The PDK used here is IHP SG13G2 with a modified .lib file: the timing, capacitance and power values were changed, while the .lef, .gds and wire RC files are unchanged. All results below are for the modified .lib, and differ from what the original PDK gives.

[src/rtl/downcounter_dff.sv]
// downcounter_dff: 4-bit loadable down counter with terminal-count pulse and optional auto-reload
module downcounter_dff #(
  parameter logic [3:0] RST_VALUE   = 4'd0,
  parameter bit         AUTO_RELOAD = 1'b0
) (
  input  logic       clk,
  input  logic       rst,
  input  logic       en,
  input  logic       load,
  input  logic [3:0] load_val,
  output logic       Q0,
  output logic       Q1,
  output logic       Q2,
  output logic       Q3,
  output logic       tc,
  output logic       busy
);
  typedef enum logic [1:0] {IDLE, COUNT, DONE} state_t;
  state_t st, st_n;
  logic [3:0] cnt, cnt_n, rld, rld_n;
  logic tc_n;
  assign {Q3, Q2, Q1, Q0} = cnt;
  // next state: load beats counting; terminal count either parks in DONE or reloads
  always_comb begin
    st_n  = st;
    cnt_n = cnt;
    rld_n = rld;
    tc_n  = 1'b0;
    if (load) begin
      cnt_n = load_val;
      rld_n = load_val;
      st_n  = load_val != 4'd0 ? COUNT : IDLE;
    end else if (st == COUNT && en) begin
      tc_n  = cnt == 4'd1;
      cnt_n = cnt != 4'd1 ? cnt - 4'd1 : AUTO_RELOAD ? rld : 4'd0;
      st_n  = cnt != 4'd1 || AUTO_RELOAD ? COUNT : DONE;
    end
  end
  // state and registered outputs; busy tracks the state it will be in
  always_ff @(posedge clk) begin
    if (rst) begin
      st   <= IDLE;
      cnt  <= RST_VALUE;
      rld  <= 4'd0;
      tc   <= 1'b0;
      busy <= 1'b0;
    end else begin
      st   <= st_n;
      cnt  <= cnt_n;
      rld  <= rld_n;
      tc   <= tc_n;
      busy <= st_n == COUNT;
    end
  end
endmodule

[config.mk]
export PLATFORM = ihp-sg13g2
export DESIGN_NAME = downcounter_dff
export DESIGN_NICKNAME = d
export VERILOG_FILES = /design/src/rtl/downcounter_dff.sv
export SDC_FILE = /design/constraint.sdc
export NUM_CORES = 1
export LEC_CHECK = 0
export ABC_AREA = 1
export BUFFER_PORTS_ARGS = -buffer_cell sg13g2_buf_2
export CAP_MARGIN = 20
export CORE_AREA = 18 18 81 84
export CTS_CLUSTER_DIAMETER = 120
export DETAILED_ROUTE_END_ITERATION = 7
export DIE_AREA = 0 0 99 102
export LIB_FILES = /design/modified/sg13g2_stdcell_typ_1p20V_25C.lib
export RECOVER_POWER = 25
export REMOVE_ABC_BUFFERS = 1
export SLEW_MARGIN = 10
export SYNTH_ARGS = -nofsm -noshare
export SYNTH_HDL_FRONTEND = slang
export SYNTH_SLANG_ARGS = --single-unit
[constraint.sdc]
create_clock -name clk -period 0.9 [get_ports clk]
set_clock_uncertainty 0.2 [all_clocks]
set_input_delay 0.09 -clock clk [delete_from_list [all_inputs] [get_ports clk]]
set_output_delay 0.09 -clock clk [all_outputs]
set_load 0.05 [all_outputs]
[ihp-sg13g2_excerpts/config.mk]
# From ihp-sg13g2/config.mk (excerpt)
# A value set with ?= is a default, which the design's own settings replace.
export DONT_USE_CELLS += \
sg13g2_lgcp_1 \
sg13g2_sighold \
sg13g2_slgcp_1 \
sg13g2_dfrbp_2
export IO_PLACER_V ?= Metal2
export IO_PLACER_H ?= Metal3
export CORE_MARGIN ?= 17.5
export PLACE_DENSITY ?= 0.65
export MIN_ROUTING_LAYER    ?= Metal2
export MAX_ROUTING_LAYER    ?= Metal5
[ihp-sg13g2_excerpts/tech.lef]
# From ihp-sg13g2/lef/sg13g2_tech.lef (excerpt)
LAYER Metal2
  TYPE ROUTING ;
  DIRECTION VERTICAL ;
  PITCH 0.48 ;
  WIDTH 0.20 ;
END Metal2
LAYER Metal3
  TYPE ROUTING ;
  DIRECTION HORIZONTAL ;
  PITCH 0.42 ;
  WIDTH 0.20 ;
END Metal3
LAYER Metal4
  TYPE ROUTING ;
  DIRECTION VERTICAL ;
  PITCH 0.48 ;
  WIDTH 0.20 ;
END Metal4
LAYER Metal5
  TYPE ROUTING ;
  DIRECTION HORIZONTAL ;
  PITCH 0.42 ;
  WIDTH 0.20 ;
END Metal5
# From ihp-sg13g2/lef/sg13g2_stdcell.lef (excerpt)
SITE CoreSite
  CLASS CORE ;
  SIZE 0.48 BY 3.78 ;
END CoreSite
[ihp-sg13g2_excerpts/setRC.tcl]
# From ihp-sg13g2/setRC.tcl (excerpt)
# kohm/um and pF/um, for estimates until the routed wires are extracted.
set_layer_rc -layer Metal2 -resistance 2.53519E-03 -capacitance 1.69121E-04
set_layer_rc -layer Metal3 -resistance 1.54329E-03 -capacitance 1.82832E-04
set_layer_rc -layer Metal4 -resistance 6.31424E-04 -capacitance 1.66454E-04
set_layer_rc -layer Metal5 -resistance 6.84051E-04 -capacitance 8.57431E-05
set_wire_rc -signal -resistance 2.07259E-03 -capacitance 1.73072E-04
set_wire_rc -clock -resistance 2.48603E-03 -capacitance 1.44812E-04
[ihp-sg13g2_excerpts/modified/cells.lib]
/* Modified .lib (not the original IHP SG13G2 values) */
/* An excerpt, not the whole library; the values are the modified ones that the flow read. Cells:
   for some kinds of gate, the type with the most instances after synthesis of the first run. It
   also covers part of the worst setup path after layout of the first run. Delay tables are given
   for some arcs of that path, cut to the rows and columns near its slews and loads. The other
   tables are samples, cut to their first index points. Other cells, attributes and tables are
   omitted. */
/* /design/modified/sg13g2_stdcell_typ_1p20V_25C.lib (modified) */
library (sg13g2_stdcell_typ_1p20V_25C) {
  delay_model : table_lookup;
  capacitive_load_unit (1,pf);
  leakage_power_unit : "1pW";
  time_unit : "1ns";
  voltage_unit : "1V";
  input_threshold_pct_fall : 50;
  input_threshold_pct_rise : 50;
  nom_voltage : 1.2;
  output_threshold_pct_fall : 50;
  output_threshold_pct_rise : 50;
  slew_lower_threshold_pct_fall : 20;
  slew_lower_threshold_pct_rise : 20;
  slew_upper_threshold_pct_fall : 80;
  slew_upper_threshold_pct_rise : 80;
  power_lut_template (POWER_7x7ds1) {
    variable_1 : input_transition_time;
    variable_2 : total_output_net_capacitance;
  }
  lu_table_template (TIMING_DELAY_7x7ds1) {
    variable_1 : input_net_transition;
    variable_2 : total_output_net_capacitance;
  }
  power_lut_template (passive_POWER_7x1ds1) {
    variable_1 : input_transition_time;
  }
  cell (sg13g2_a21oi_1) {
    area : 9.072;
    cell_leakage_power : 154.544;
    pin (Y) {
      direction : "output";
      function : "!((A1*A2)+B1)";
      timing () {
        related_pin : "A2";
        timing_sense : negative_unate;
        timing_type : combinational;
        cell_rise (TIMING_DELAY_7x7ds1) {
          index_1 ("0.0186, 0.0966, 0.174");
          index_2 ("0.001, 0.0234, 0.039");
          values ( \
            "0.0390113, 0.13238, 0.196527", \
            "0.0590184, 0.155942, 0.220189", \
            "0.0710966, 0.175708, 0.240573" \
          );
        }
      }
    }
    pin (A1) {
      direction : "input";
      capacitance : 0.00253169;
    }
    pin (A2) {
      direction : "input";
      capacitance : 0.00256157;
    }
    pin (B1) {
      direction : "input";
      capacitance : 0.00241776;
    }
  }
  cell (sg13g2_dfrbpq_1) {
    area : 48.9888;
    cell_leakage_power : 576.883;
    pin (Q) {
      direction : "output";
      function : "IQ";
      timing () {
        related_pin : "CLK";
        timing_sense : non_unate;
        timing_type : rising_edge;
        cell_rise (TIMING_DELAY_7x7ds1) {
          index_1 ("0.0186, 0.0966, 0.174");
          index_2 ("0.001, 0.0234, 0.039");
          values ( \
            "0.123486, 0.175029, 0.209249", \
            "0.153168, 0.205165, 0.239476", \
            "0.173446, 0.225348, 0.25965" \
          );
        }
      }
    }
    pin (CLK) {
      direction : "input";
      capacitance : 0.00243732;
      internal_power () {
        rise_power (passive_POWER_7x1ds1) {
          index_1 ("0.0186, 0.0966, 0.174");
          values ( \
            "0.012041, 0.0116199, 0.0116487" \
          );
        }
      }
    }
    pin (D) {
      direction : "input";
      capacitance : 0.00124927;
    }
    pin (RESET_B) {
      direction : "input";
      capacitance : 0.00447626;
    }
    ff (IQ,IQN) {
      clear : "RESET_B'";
      clocked_on : "CLK";
      next_state : "D";
    }
  }
  cell (sg13g2_dlygate4sd3_1) {
    area : 16.3296;
    pin (X) {
      direction : "output";
      function : "A";
      timing () {
        related_pin : "A";
        timing_sense : positive_unate;
        timing_type : combinational;
        cell_fall (TIMING_DELAY_7x7ds1) {
          index_1 ("0.0186, 0.0966, 0.174");
          index_2 ("0.001, 0.0234");
          values ( \
            "0.283555, 0.345271", \
            "0.317639, 0.379337", \
            "0.346192, 0.407939" \
          );
        }
      }
    }
    pin (A) {
      direction : "input";
      capacitance : 0.00129151;
    }
  }
  cell (sg13g2_inv_1) {
    area : 5.4432;
    cell_leakage_power : 60.4831;
    pin (Y) {
      direction : "output";
      function : "!(A)";
      timing () {
        related_pin : "A";
        timing_sense : negative_unate;
        timing_type : combinational;
        cell_rise (TIMING_DELAY_7x7ds1) {
          index_1 ("0.0186, 0.0966, 0.174");
          index_2 ("0.0234, 0.039, 0.0648");
          values ( \
            "0.053485, 0.0807263, 0.125694", \
            "0.0802488, 0.108575, 0.153689", \
            "0.101449, 0.133079, 0.18015" \
          );
        }
      }
      internal_power () {
        related_pin : "A";
        rise_power (POWER_7x7ds1) {
          index_1 ("0.0186, 0.0966");
          index_2 ("0.001, 0.0234");
          values ( \
            "0.00110841, 0.00142535", \
            "0.00110808, 0.00124892" \
          );
        }
      }
    }
    pin (A) {
      direction : "input";
      capacitance : 0.00192119;
    }
  }
  cell (sg13g2_nand2_1) {
    area : 7.2576;
    cell_leakage_power : 134.868;
    pin (Y) {
      direction : "output";
      function : "!(A*B)";
      timing () {
        related_pin : "B";
        timing_sense : negative_unate;
        timing_type : combinational;
        cell_fall (TIMING_DELAY_7x7ds1) {
          index_1 ("0.0186, 0.0966");
          index_2 ("0.001, 0.0234");
          values ( \
            "0.0182317, 0.066651", \
            "0.0310411, 0.0858312" \
          );
        }
      }
      internal_power () {
        related_pin : "B";
        rise_power (POWER_7x7ds1) {
          index_1 ("0.0186, 0.0966");
          index_2 ("0.001, 0.0234");
          values ( \
            "0.00178388, 0.0019188", \
            "0.00164437, 0.00179431" \
          );
        }
      }
    }
    pin (A) {
      direction : "input";
      capacitance : 0.00271277;
    }
    pin (B) {
      direction : "input";
      capacitance : 0.00279943;
    }
  }
  cell (sg13g2_nor2_1) {
    area : 7.2576;
    cell_leakage_power : 136.824;
    pin (Y) {
      direction : "output";
      function : "!(A+B)";
      timing () {
        related_pin : "B";
        timing_sense : negative_unate;
        timing_type : combinational;
        cell_fall (TIMING_DELAY_7x7ds1) {
          index_1 ("0.0186, 0.0966, 0.174");
          index_2 ("0.001, 0.0234");
          values ( \
            "0.0144795, 0.0486688", \
            "0.0285097, 0.0790555", \
            "0.0359988, 0.101744" \
          );
        }
      }
    }
    pin (A) {
      direction : "input";
      capacitance : 0.00212848;
    }
    pin (B) {
      direction : "input";
      capacitance : 0.00204334;
    }
  }
  cell (sg13g2_o21ai_1) {
    area : 9.072;
    cell_leakage_power : 163.366;
    pin (Y) {
      direction : "output";
      function : "!((A1+A2)*B1)";
      timing () {
        related_pin : "A1";
        timing_sense : negative_unate;
        timing_type : combinational;
        cell_rise (TIMING_DELAY_7x7ds1) {
          index_1 ("0.0186, 0.0966, 0.174");
          index_2 ("0.001, 0.0234, 0.039");
          values ( \
            "0.0334207, 0.111813, 0.165492", \
            "0.0476741, 0.128016, 0.181836", \
            "0.056942, 0.141882, 0.1959" \
          );
        }
      }
    }
    pin (A1) {
      direction : "input";
      capacitance : 0.00273096;
    }
    pin (A2) {
      direction : "input";
      capacitance : 0.00270589;
    }
    pin (B1) {
      direction : "input";
      capacitance : 0.0025998;
    }
  }
  cell (sg13g2_tiehi) {
    area : 7.2576;
    cell_leakage_power : 105.68;
    pin (L_HI) {
      direction : "output";
      function : "1";
    }
  }
}
The following results are with the modified .lib, not the original.
# == Word level (Yosys, flattened, before mapping) ==
# Cells that the tools add are included.
# word_totals
ff_bits,8
word_cells,21
# classes
addsub,1
eq_ne,4
muxes,7
bitwise_logic,1
n_reduce_logical,4
# ops
cell,n
2-to-1 mux 4 bit,3
2-to-1 mux 2 bit,3
"equality test 2 x 1 -> 1 bit, second input constant",2
"equality test 4 x 1 -> 1 bit, second input constant",1
"!= test 4 x 1 -> 1 bit, second input constant",1
nonzero test 4 bit,1
"subtractor 4 x 1 -> 4 bit, second input constant",1
OR reduction 3 bit,1
nonzero test 2 bit,1
logical AND 1 bit,1
2-to-1 mux 1 bit,1
inverter 1 bit,1

# == Longest topological paths before layout ==
# Gate-level depths: netlist of the first run.
# depth
ltp_word,5
ltp_mapped,9

# == Worst setup path before layout of the first run ==
# No wires, ideal clock.
# synth_timing
path_kind,reg2reg
startpoint,register cnt[0]
endpoint,register busy
setup_time_ns,0.091
arrival_ns,0.463
required_ns,0.609
path_slack_ns,0.146
path_stages_with_launch,7
period_less_slack_ns,0.754
path_cell_list,dfrbpq_1 inv_1 nor2_1 nand2_1 o21ai_1 nand2_1 nor2b_1
# synth_between
elab_chain_len,5
# synth_lines
element,line_no,text
start: declaration,20,"logic [3:0] cnt, cnt_n, rld, rld_n;"
start signal: assignment,49,cnt <= cnt_n;
!= test 4 x 1 -> 1 bit,36,st_n = cnt != 4'd1 || AUTO_RELOAD ? COUNT : DONE;
2-to-1 mux 2 bit,36,
2-to-1 mux 2 bit,33,end else if (st == COUNT && en) begin
2-to-1 mux 2 bit,29,if (load) begin
equality test 2 x 1 -> 1 bit,52,busy <= st_n == COUNT;
end signal: assignment,46,busy <= 1'b0;
end signal: assignment,52,
end: declaration,16,output logic busy
# Every way passes these cells.
# A chain may end at the register's enable or synchronous reset.

# == Final worst setup path of the first run ==
# layout_timing
startpoint,input port load
endpoint,register busy
# layout_between
elab_chain_len,2
# layout_lines
element,line_no,text
start: declaration,9,"input logic load,"
2-to-1 mux 2 bit,29,
equality test 2 x 1 -> 1 bit,52,
# Every way passes these cells.

# == The excerpt's cells in the synthesized netlist of the first run ==
# synth_cell_usage
cell_type,n,total_area_um2
nand2_1,27,196.0
inv_1,11,59.9
dfrbpq_1,8,391.9
nor2_1,7,50.8
o21ai_1,4,36.3
a21oi_1,2,18.1
tiehi,1,7.3
other types (7),12,112.5
total,72,872.7

# == Cell delays on the worst setup path of the routed design of the first run ==
# Loads are pin plus wire capacitance. Wire resistance can move a delay away from a plain table lookup.
# layout_path_start
path_kind,in2reg
input_arrival_ns,0.0900
# layout_arcs
cell_type,arc,edges,wire_delay_in_ns,input_transition_ns,load_pF,cell_delay_ns,t_out_ns
dlygate4sd3_1,A to X,fall to fall,0.0000,0.0001,0.0033,0.2817,0.3717
buf_2,A to X,fall to fall,0.0000,0.0298,0.0296,0.0825,0.4543
inv_1,A to Y,fall to rise,0.0004,0.0453,0.0237,0.0631,0.5178
nor2_1,B to Y,rise to fall,0.0000,0.0650,0.0034,0.0275,0.5453
a21oi_1,A2 to Y,fall to rise,0.0000,0.0176,0.0042,0.0518,0.5972
nand2_1,B to Y,rise to fall,0.0000,0.0445,0.0059,0.0335,0.6307
nor2b_1,A to Y,fall to rise,0.0000,0.0240,0.0025,0.0301,0.6608
# layout_path_end
arrival_ns,0.6608
required_ns,0.7236
path_slack_ns,0.0627

The following results are with the modified .lib, not the original.
==> metrics.json, run 1 <==
{
  "worstHoldPathType": {"value": "flop to flop"},
  "fp.dieH": {"value": 102, "unit": "um"},
  "syn_area_per_cell": {"value": 12.12, "unit": "um^2"},
  "clock_power_share": {"value": 0.175},
  "vias_after_detailed_routing": {"value": 477},
  "reg2reg_depth": {"value": 6},
  "unique_cell_type_count_in_the_yosys_netlist": {"value": 14},
  "die_area": {"value": 10100, "unit": "um^2"},
  "yosys.area.top_type": {"value": "dfrbpq_1"},
  "cts_repair_resize_count": {"value": 0},
  "grt_first_pass_wirelength": {"value": 2584, "unit": "um"},
  "number_of_buffers_created_by_cts": {"value": 3},
  "critical_path_data_required_time": {"value": 720, "unit": "ps"},
  "cts.repair_timing.setup_buffer_count": {"value": 0},
  "worst_path_bufs_invs": {"value": 3},
  "cts-htree-levels": {"value": 1},
  "detail_route.first_pass.iterations": {"value": 4},
  "cts.root.buffer_cell": {"value": "buf_2"},
  "worstHoldPathCells": {"value": 4},
  "first_global_vias": {"value": 475},
  "wirelength": {"value": 1616, "unit": "um"},
  "pwr-share-comb": {"value": 0.158},
  "min_from": {"value": "st[0]$_SDFF_PP0_"},
  "reg2reg_to": {"value": "busy$_SDFF_PP0_"},
  "worst_setup_path_end_kind": {"value": "flop"},
  "setup_repair_after_global_routing_missed_its_margin": {"value": "no"},
  "crit_path_start_kind": {"value": "primary input"},
  "cell_internal_pwr": {"value": 0.0006710, "unit": "W"},
  "finalCriticalPeriod": {"value": 837.3, "unit": "ps"},
  "numPortBuffers": {"value": 13},
  "num_rows": {"value": 17},
  "timing.critical_path.from": {"value": "load"},
  "post-route-drc-count": {"value": 0},
  "num_tap_cells": {"value": 0},
  "tritoncts": {"value": "built"},
  "global_route.usage.total": {"value": 0.02399},
  "mostFrequentLayoutCells": {"value": "27 x nand2_1, 13 x buf_2, 11 x inv_1"},
  "grt_remaining_overflow": {"value": 0},
  "max_fanout_violation_count": {"value": 0},
  "yosysWarnings": {"value": 1},
  "drv_cap": {"value": 0},
  "powerDensity": {"value": 710.0, "unit": "nW/um^2"},
  "critical_path_peak_fanout": {"value": 8},
  "routed_wire_length_per_instance": {"value": 15.84, "unit": "um"},
  "drive_gt1_frac": {"value": 0.1765},
  "commonest_non_fill_non_tap_cell_in_the_layout": {"value": "nand2_1"},
  "netlist.area_leader.share": {"value": 0.4491},
  "area.sequential": {"value": 391.9, "unit": "um^2"},
  "netSwitchingPower": {"value": 0.0001648, "unit": "W"},
  "yosys-top-cells-area": {"value": "dfrbpq_1 45%, nand2_1 22%, inv_1 6.9%"},
  "seq_power_share": {"value": 0.667},
  "ioPinCount": {"value": 14},
  "crit_slowest_cell": {"value": "dlygate4sd3_1"},
  "post_dr_vias_cell": {"value": 4.676},
  "ir_worst_vdd": {"value": 6.942, "unit": "mV"},
  "largest_net_degree_at_the_start_of_global_routing": {"value": 9},
  "regToRegSetupSlack": {"value": 190, "unit": "ps"},
  "start_util": {"value": 0.2176},
  "globalplace.congestion": {"value": 0.4496},
  "filler_cell_count": {"value": 289},
  "family_with_the_most_delay_on_the_worst_path": {"value": "buffers and inverters"},
  "timing.setup.critical_path_class": {"value": "primary input to flop"},
  "nNetsFinal": {"value": 112},
  "antenna_violating_nets_post_route": {"value": 0},
  "power.leakage": {"value": 319.7, "unit": "nW"},
  "synthesis.area": {"value": 872.7, "unit": "um^2"},
  "grt_antenna_before_repair": {"value": 0},
  "dp_hpwl": {"value": 1330, "unit": "um"},
  "slew_headroom": {"value": 0.9312},
  "floorplan.die.width": {"value": 99, "unit": "um"},
  "r2r-start": {"value": "cnt[0]$_SDFFE_PP0P_"},
  "count_of_final_max_slew_check_failures": {"value": 0},
  "least_margin_pin_slew": {"value": 172.6, "unit": "ps"},
  "core-area": {"value": 4010, "unit": "um^2"},
  "multi_input_area": {"value": 388.3, "unit": "um^2"},
  "min_delay_worst_endpoint": {"value": "st[0]$_SDFF_PP0_"},
  "arrival": {"value": 660, "unit": "ps"},
  "run_status": {"value": "completed"},
  "netlist_instances": {"value": 72},
  "p_sw_frac": {"value": 0.1971},
  "cp_cell_sequence": {"value": "dlygate4sd3_1 > buf_2 > inv_1 > nor2_1 > a21oi_1 > nand2_1 > nor2b_1"},
  "report.final.hold_viol_count": {"value": 0},
  "ys_seq_elements": {"value": 8},
  "clock_sinks": {"value": 8},
  "ys_seq_area_frac": {"value": 0.4491},
  "maximum_achievable_frequency": {"value": 1.194, "unit": "GHz"},
  "power.total": {"value": 0.0008361, "unit": "W"},
  "tns": {"value": 0, "unit": "ps"},
  "setup_viol": {"value": 0},
  "cts.path.max_buffers": {"value": 2},
  "worstSkewPairLatency": {"value": 120, "unit": "ps"},
  "drt_iter0_markers": {"value": 33},
  "final_min_period_over_clock_period": {"value": 0.9303},
  "antenna-diode-count": {"value": 0},
  "cts_hold_buf": {"value": 7},
  "critical-path-max-stage-delay": {"value": 280, "unit": "ps"},
  "relative_area_change_from_synthesis_to_final_layout": {"value": 34.93, "unit": "%"},
  "clkSlewWorstSetupHoldPaths": {"value": 30, "unit": "ps"}
}
==> worst min-delay path, stage by stage, from the launching register on <==
cell and delay (ps):
dfrbpq_1 140, o21ai_1 20, nand2_1 20, nand2_1 20, inv_1 20
==> flip-flops by register name, indices dropped and copies added (netlist names) <==
name / flops
st: 2
tc: 1
busy: 1
cnt: 4
==> metal layers <==
metal   wire [um]  track usage  vias up
Metal2        972      0.06253      199
Metal3        610      0.03605        2
Metal5          0            0        -
Metal4         32            0        0
Metal1          -            -      276
==> worst max path at each step <==
stage	to	slack, ps	cells past startpoint
6_report	busy$_SDFF_PP0_	60	7
5_1_grt	busy$_SDFF_PP0_	30	7
4_1_cts	busy$_SDFF_PP0_	60	7
3_5_place_dp	busy$_SDFF_PP0_	210	6
3_3_place_gp	busy$_SDFF_PP0_	220	6
2_1_floorplan	busy$_SDFF_PP0_	150	6
==> cells by family after synthesis <==
| kind of cell | synth area share |
|---|---|
| AOI/OAI and AO/OA | 0.06237 |
| buffers and inverters | 0.09771 |
| DFF | 0.4491 |
| other | 0.008316 |
| and+or+nand+nor | 0.3825 |
==> power groups by stage <==
stage | clock [W] | sequential (W) | combinational (W)
final | 0.000146 | 0.000558 | 0.000132
after global routing | 0.000167 | 0.000559 | 0.000147
after CTS | 0.000153 | 0.000558 | 0.000134
after detailed placement | 0 | 0.000564 | 0.000115
after global placement | 0 | 0.000564 | 0.000113
after floorplan | 0 | 0.000588 | 0.0000501
==> Yosys cell counts, drive strengths merged <==
cell type	count
nor2b	1
nor2	9
nor3	1
nor4	1
a21oi	2
nand3	4
o21ai	4
dfrbpq	8
tiehi	1
inv	14
nand2	27
==> final cells by class <==
type	instances	area share
tie cells	8	0.04931
flip-flops and latches	8	0.3328
inverters	14	0.07242
multi-input cells	49	0.3297
clock buffers	3	0.02311
repair buffers	20	0.1926
==> stage by stage <==
stage	hold WS (ps)	cell area (um^2)	instances	setup slack [ps]	util
3_3_place_gp	3.981	1041	92	217.8	0.2597
5_1_grt	48.96	1178	102	26.47	0.2937
4_1_cts	34.80	1183	102	59.93	0.2950
3_5_place_dp	4.332	1041	92	205.9	0.2597
2_1_floorplan	-71.06	923.5	79	146.1	-
6_report	32.85	1178	102	62.73	0.2937
No activity file was read; power rests on OpenSTA's default activity.
==> run 2: changes to the inputs <==
--- a/config.mk
+++ b/config.mk
@@ -15,6 +15,7 @@
 export LIB_FILES = /design/modified/sg13g2_stdcell_typ_1p20V_25C.lib
 export RECOVER_POWER = 25
 export REMOVE_ABC_BUFFERS = 1
+export SETUP_SLACK_MARGIN = 0.5
 export SLEW_MARGIN = 10
 export SYNTH_ARGS = -nofsm -noshare
 export SYNTH_HDL_FRONTEND = slang
The following results are with the modified .lib, not the original.
==> run 2 against run 1 <==
Against the previous run:
- the run now ends with negative hold slack unresolved
- setup slack better by 150 ps
- via count is 1.0% lower
- maximum frequency is 21% higher
- worst hold slack worse by 150 ps
- sequential power is 0.9% higher
- flip-flop and latch count stayed put
- total power is 2.7% higher
- die area stayed put
- utilization is 1.4 points higher
- combinational power is 14% higher
- largest power group unchanged
==> metrics.json, run 2 (synthesized netlist as in run 1, its figures left out) <==
{
  "grt_first_pass_wirelength": {"value": 2671, "unit": "um", "change": "+3.4%"},
  "worst_setup_path_end_kind": {"value": "output pin"},
  "power.leakage": {"value": 313.3, "unit": "nW", "change": "-2.0%"},
  "detail_route.first_pass.iterations": {"value": 3, "change": "-1"},
  "first_global_vias": {"value": 477, "change": "+0.42%"},
  "wirelength": {"value": 1728, "unit": "um", "change": "+6.9%"},
  "report.final.hold_viol_count": {"value": 8, "change": "+8"},
  "slew_headroom": {"value": 0.9315, "change": "about the same"},
  "drt_iter0_markers": {"value": 26, "change": "-21%"},
  "largest_register_ff_count": {"value": 4, "change": "unchanged"},
  "largest_net_degree_at_the_start_of_global_routing": {"value": 9, "change": "unchanged"},
  "drive_gt1_frac": {"value": 0.3495, "change": "+0.1730"},
  "ir_worst_vdd": {"value": 4.936, "unit": "mV", "change": "-29%"},
  "crit_slowest_cell": {"value": "buf_1"},
  "dp_hpwl": {"value": 1330, "unit": "um", "change": "unchanged"},
  "placedInstanceArea": {"value": 1041, "unit": "um^2", "change": "unchanged"},
  "maximum_achievable_frequency": {"value": 1.449, "unit": "GHz", "change": "+21%"},
  "reg2reg_depth": {"value": 8, "change": "+2"},
  "floorplan.die.width": {"value": 99, "unit": "um", "change": "unchanged"},
  "mostFrequentLayoutCells": {"value": "23 x nand2_1, 11 x buf_2, 9 x buf_1"},
  "failing_checks": {"value": "negative hold slack"},
  "start_util": {"value": 0.2176, "change": "unchanged"},
  "commonest_non_fill_non_tap_cell_in_the_layout": {"value": "nand2_1"},
  "count_of_final_max_slew_check_failures": {"value": 0, "change": "unchanged"},
  "globalplace.congestion": {"value": 0.4496, "change": "unchanged"},
  "critical_path_data_required_time": {"value": 610, "unit": "ps", "change": "-110 ps"},
  "post-route-worst-setup-slack": {"value": 209.9, "unit": "ps", "change": "+147.1 ps"},
  "timing.setup.critical_path_class": {"value": "flop to output pin"},
  "fin_hold_ws": {"value": -117.5, "unit": "ps", "change": "-150.3 ps"},
  "cts.path.max_buffers": {"value": 2, "change": "unchanged"},
  "worstSkewPairLatency": {"value": 120, "unit": "ps", "change": "about the same"},
  "pre_cts_ws": {"value": 205.9, "unit": "ps", "change": "unchanged"},
  "arrival": {"value": 400, "unit": "ps", "change": "-260 ps"},
  "grt_antenna_before_repair": {"value": 0, "change": "unchanged"},
  "drv_cap": {"value": 0, "change": "unchanged"},
  "ioPinCount": {"value": 14, "change": "unchanged"},
  "min_from": {"value": "rst"},
  "tns": {"value": 0, "unit": "ps", "change": "unchanged"},
  "setup_viol": {"value": 0, "change": "unchanged"},
  "min_delay_worst_endpoint": {"value": "st[1]$_SDFF_PP0_"},
  "finalCriticalPeriod": {"value": 690.1, "unit": "ps", "change": "-147.1 ps"},
  "die_area": {"value": 10100, "unit": "um^2", "change": "unchanged"},
  "antenna-diode-count": {"value": 0, "change": "unchanged"},
  "place_inst": {"value": 92, "change": "unchanged"},
  "core-area": {"value": 4010, "unit": "um^2", "change": "unchanged"},
  "reg2reg_to": {"value": "cnt[2]$_SDFFE_PP0P_"},
  "regToRegSetupSlack": {"value": 210, "unit": "ps", "change": "+20 ps"},
  "cts-htree-levels": {"value": 1, "change": "unchanged"},
  "num_tap_cells": {"value": 0, "change": "unchanged"},
  "instances_no_fill": {"value": 103, "change": "+0.98%"},
  "worst_path_bufs_invs": {"value": 1, "change": "-2"},
  "clkSlewWorstSetupHoldPaths": {"value": 40, "unit": "ps", "change": "about the same"},
  "max_fanout_violation_count": {"value": 0, "change": "unchanged"},
  "antenna_violating_nets_post_route": {"value": 0, "change": "unchanged"},
  "fp.dieH": {"value": 102, "unit": "um", "change": "unchanged"},
  "routed_wire_length_per_instance": {"value": 16.78, "unit": "um", "change": "+5.9%"},
  "post-route-drc-count": {"value": 0, "change": "unchanged"},
  "least_margin_pin_slew": {"value": 171.8, "unit": "ps", "change": "-0.8025 ps"},
  "reg.largest.list": {"value": "cnt x4, st x2"},
  "registers.top_by_ff_count": {"value": "cnt"},
  "powerDensity": {"value": 696.2, "unit": "nW/um^2", "change": "-2.0%"},
  "num_rows": {"value": 17, "change": "unchanged"},
  "tritoncts": {"value": "built"},
  "worstHoldPathType": {"value": "primary input to flop"},
  "crit_path_start_kind": {"value": "flop"},
  "global_route.usage.total": {"value": 0.02482, "change": "+0.0008344"},
  "critical-path-max-stage-delay": {"value": 150, "unit": "ps", "change": "-130 ps"},
  "cts.root.buffer_cell": {"value": "buf_2"},
  "vias_after_detailed_routing": {"value": 472, "change": "-1.0%"},
  "family_with_the_most_delay_on_the_worst_path": {"value": "buffers and inverters"},
  "setup_repair_after_global_routing_missed_its_margin": {"value": "yes"},
  "numPortBuffers": {"value": 13, "change": "unchanged"},
  "run_status": {"value": "finished, violations left"},
  "post_dr_vias_cell": {"value": 4.583, "change": "-2.0%"},
  "clock_sinks": {"value": 8, "change": "unchanged"},
  "relative_area_change_from_synthesis_to_final_layout": {"value": 41.37, "unit": "%"},
  "cp_cell_sequence": {"value": "buf_1"},
  "r2r-start": {"value": "st[1]$_SDFF_PP0_"},
  "critical_path_peak_fanout": {"value": 1, "change": "-7"},
  "worstHoldPathCells": {"value": 2, "change": "-2"},
  "post-route-cell-area": {"value": 1234, "unit": "um^2", "change": "+4.8%"},
  "number_of_buffers_created_by_cts": {"value": 3, "change": "unchanged"},
  "grt_remaining_overflow": {"value": 0, "change": "unchanged"},
  "nNetsFinal": {"value": 113, "change": "+0.89%"},
  "final_min_period_over_clock_period": {"value": 0.7668, "change": "-0.1635"}
}
## run 2: timing repair
item / 4_1_cts / 5_1_grt
gates resized for setup: 22 / 7
endpoints found under the hold margin: 8 / 8
setup buffers: 5 / 3
endpoints found under the setup margin: 14 / 14
pin swaps: 2 / 3
## run 2: where the power goes
group          internal, W  total, W  switching (W)
combinational    0.0000640  0.000150      0.0000862
clock            0.0000694  0.000146      0.0000764
sequential        0.000552  0.000563      0.0000111
total             0.000685  0.000859       0.000174
## run 2: worst max path at each step
stage	depth (start not counted)	end	start	slack, ps
floorplan	6	busy$_SDFF_PP0_	cnt[0]$_SDFFE_PP0P_	150
global route	8	cnt[2]$_SDFFE_PP0P_	st[1]$_SDFF_PP0_	180
detailed placement	6	busy$_SDFF_PP0_	cnt[0]$_SDFFE_PP0P_	210
finish	1	tc	tc$_SDFF_PP0_	210
global placement	6	busy$_SDFF_PP0_	cnt[0]$_SDFFE_PP0P_	220
CTS	7	cnt[0]$_SDFFE_PP0P_	st[1]$_SDFF_PP0_	220
## run 2: per-layer routing
| layer | global-route usage | wire [um] | vias to the layer above |
|---|---|---|---|
| Metal1 | - | - | 279 |
| Metal4 | 0 | 16 | 0 |
| Metal3 | 0.03493 | 579 | 4 |
| Metal2 | 0.06770 | 1132 | 189 |
| Metal5 | 0 | 0 | - |
## run 2: metrics by stage
step	power, W	utilization
3_3_place_gp	0.0006772	0.2597
3_5_place_dp	0.0006788	0.2597
5_1_grt	0.0008991	0.3077
2_1_floorplan	0.0006380	-
6_report	0.0008589	0.3077
4_1_cts	0.0008645	0.3036
## run 2: final cells by class
type | instances | area (um^2)
fillers | 289 | 2776
clock buffers | 3 | 27.22
flip-flops and latches | 8 | 399.2
multi-input cells | 49 | 424.6
inverters | 14 | 92.53
repair buffers | 21 | 232.2
tie cells | 8 | 58.06
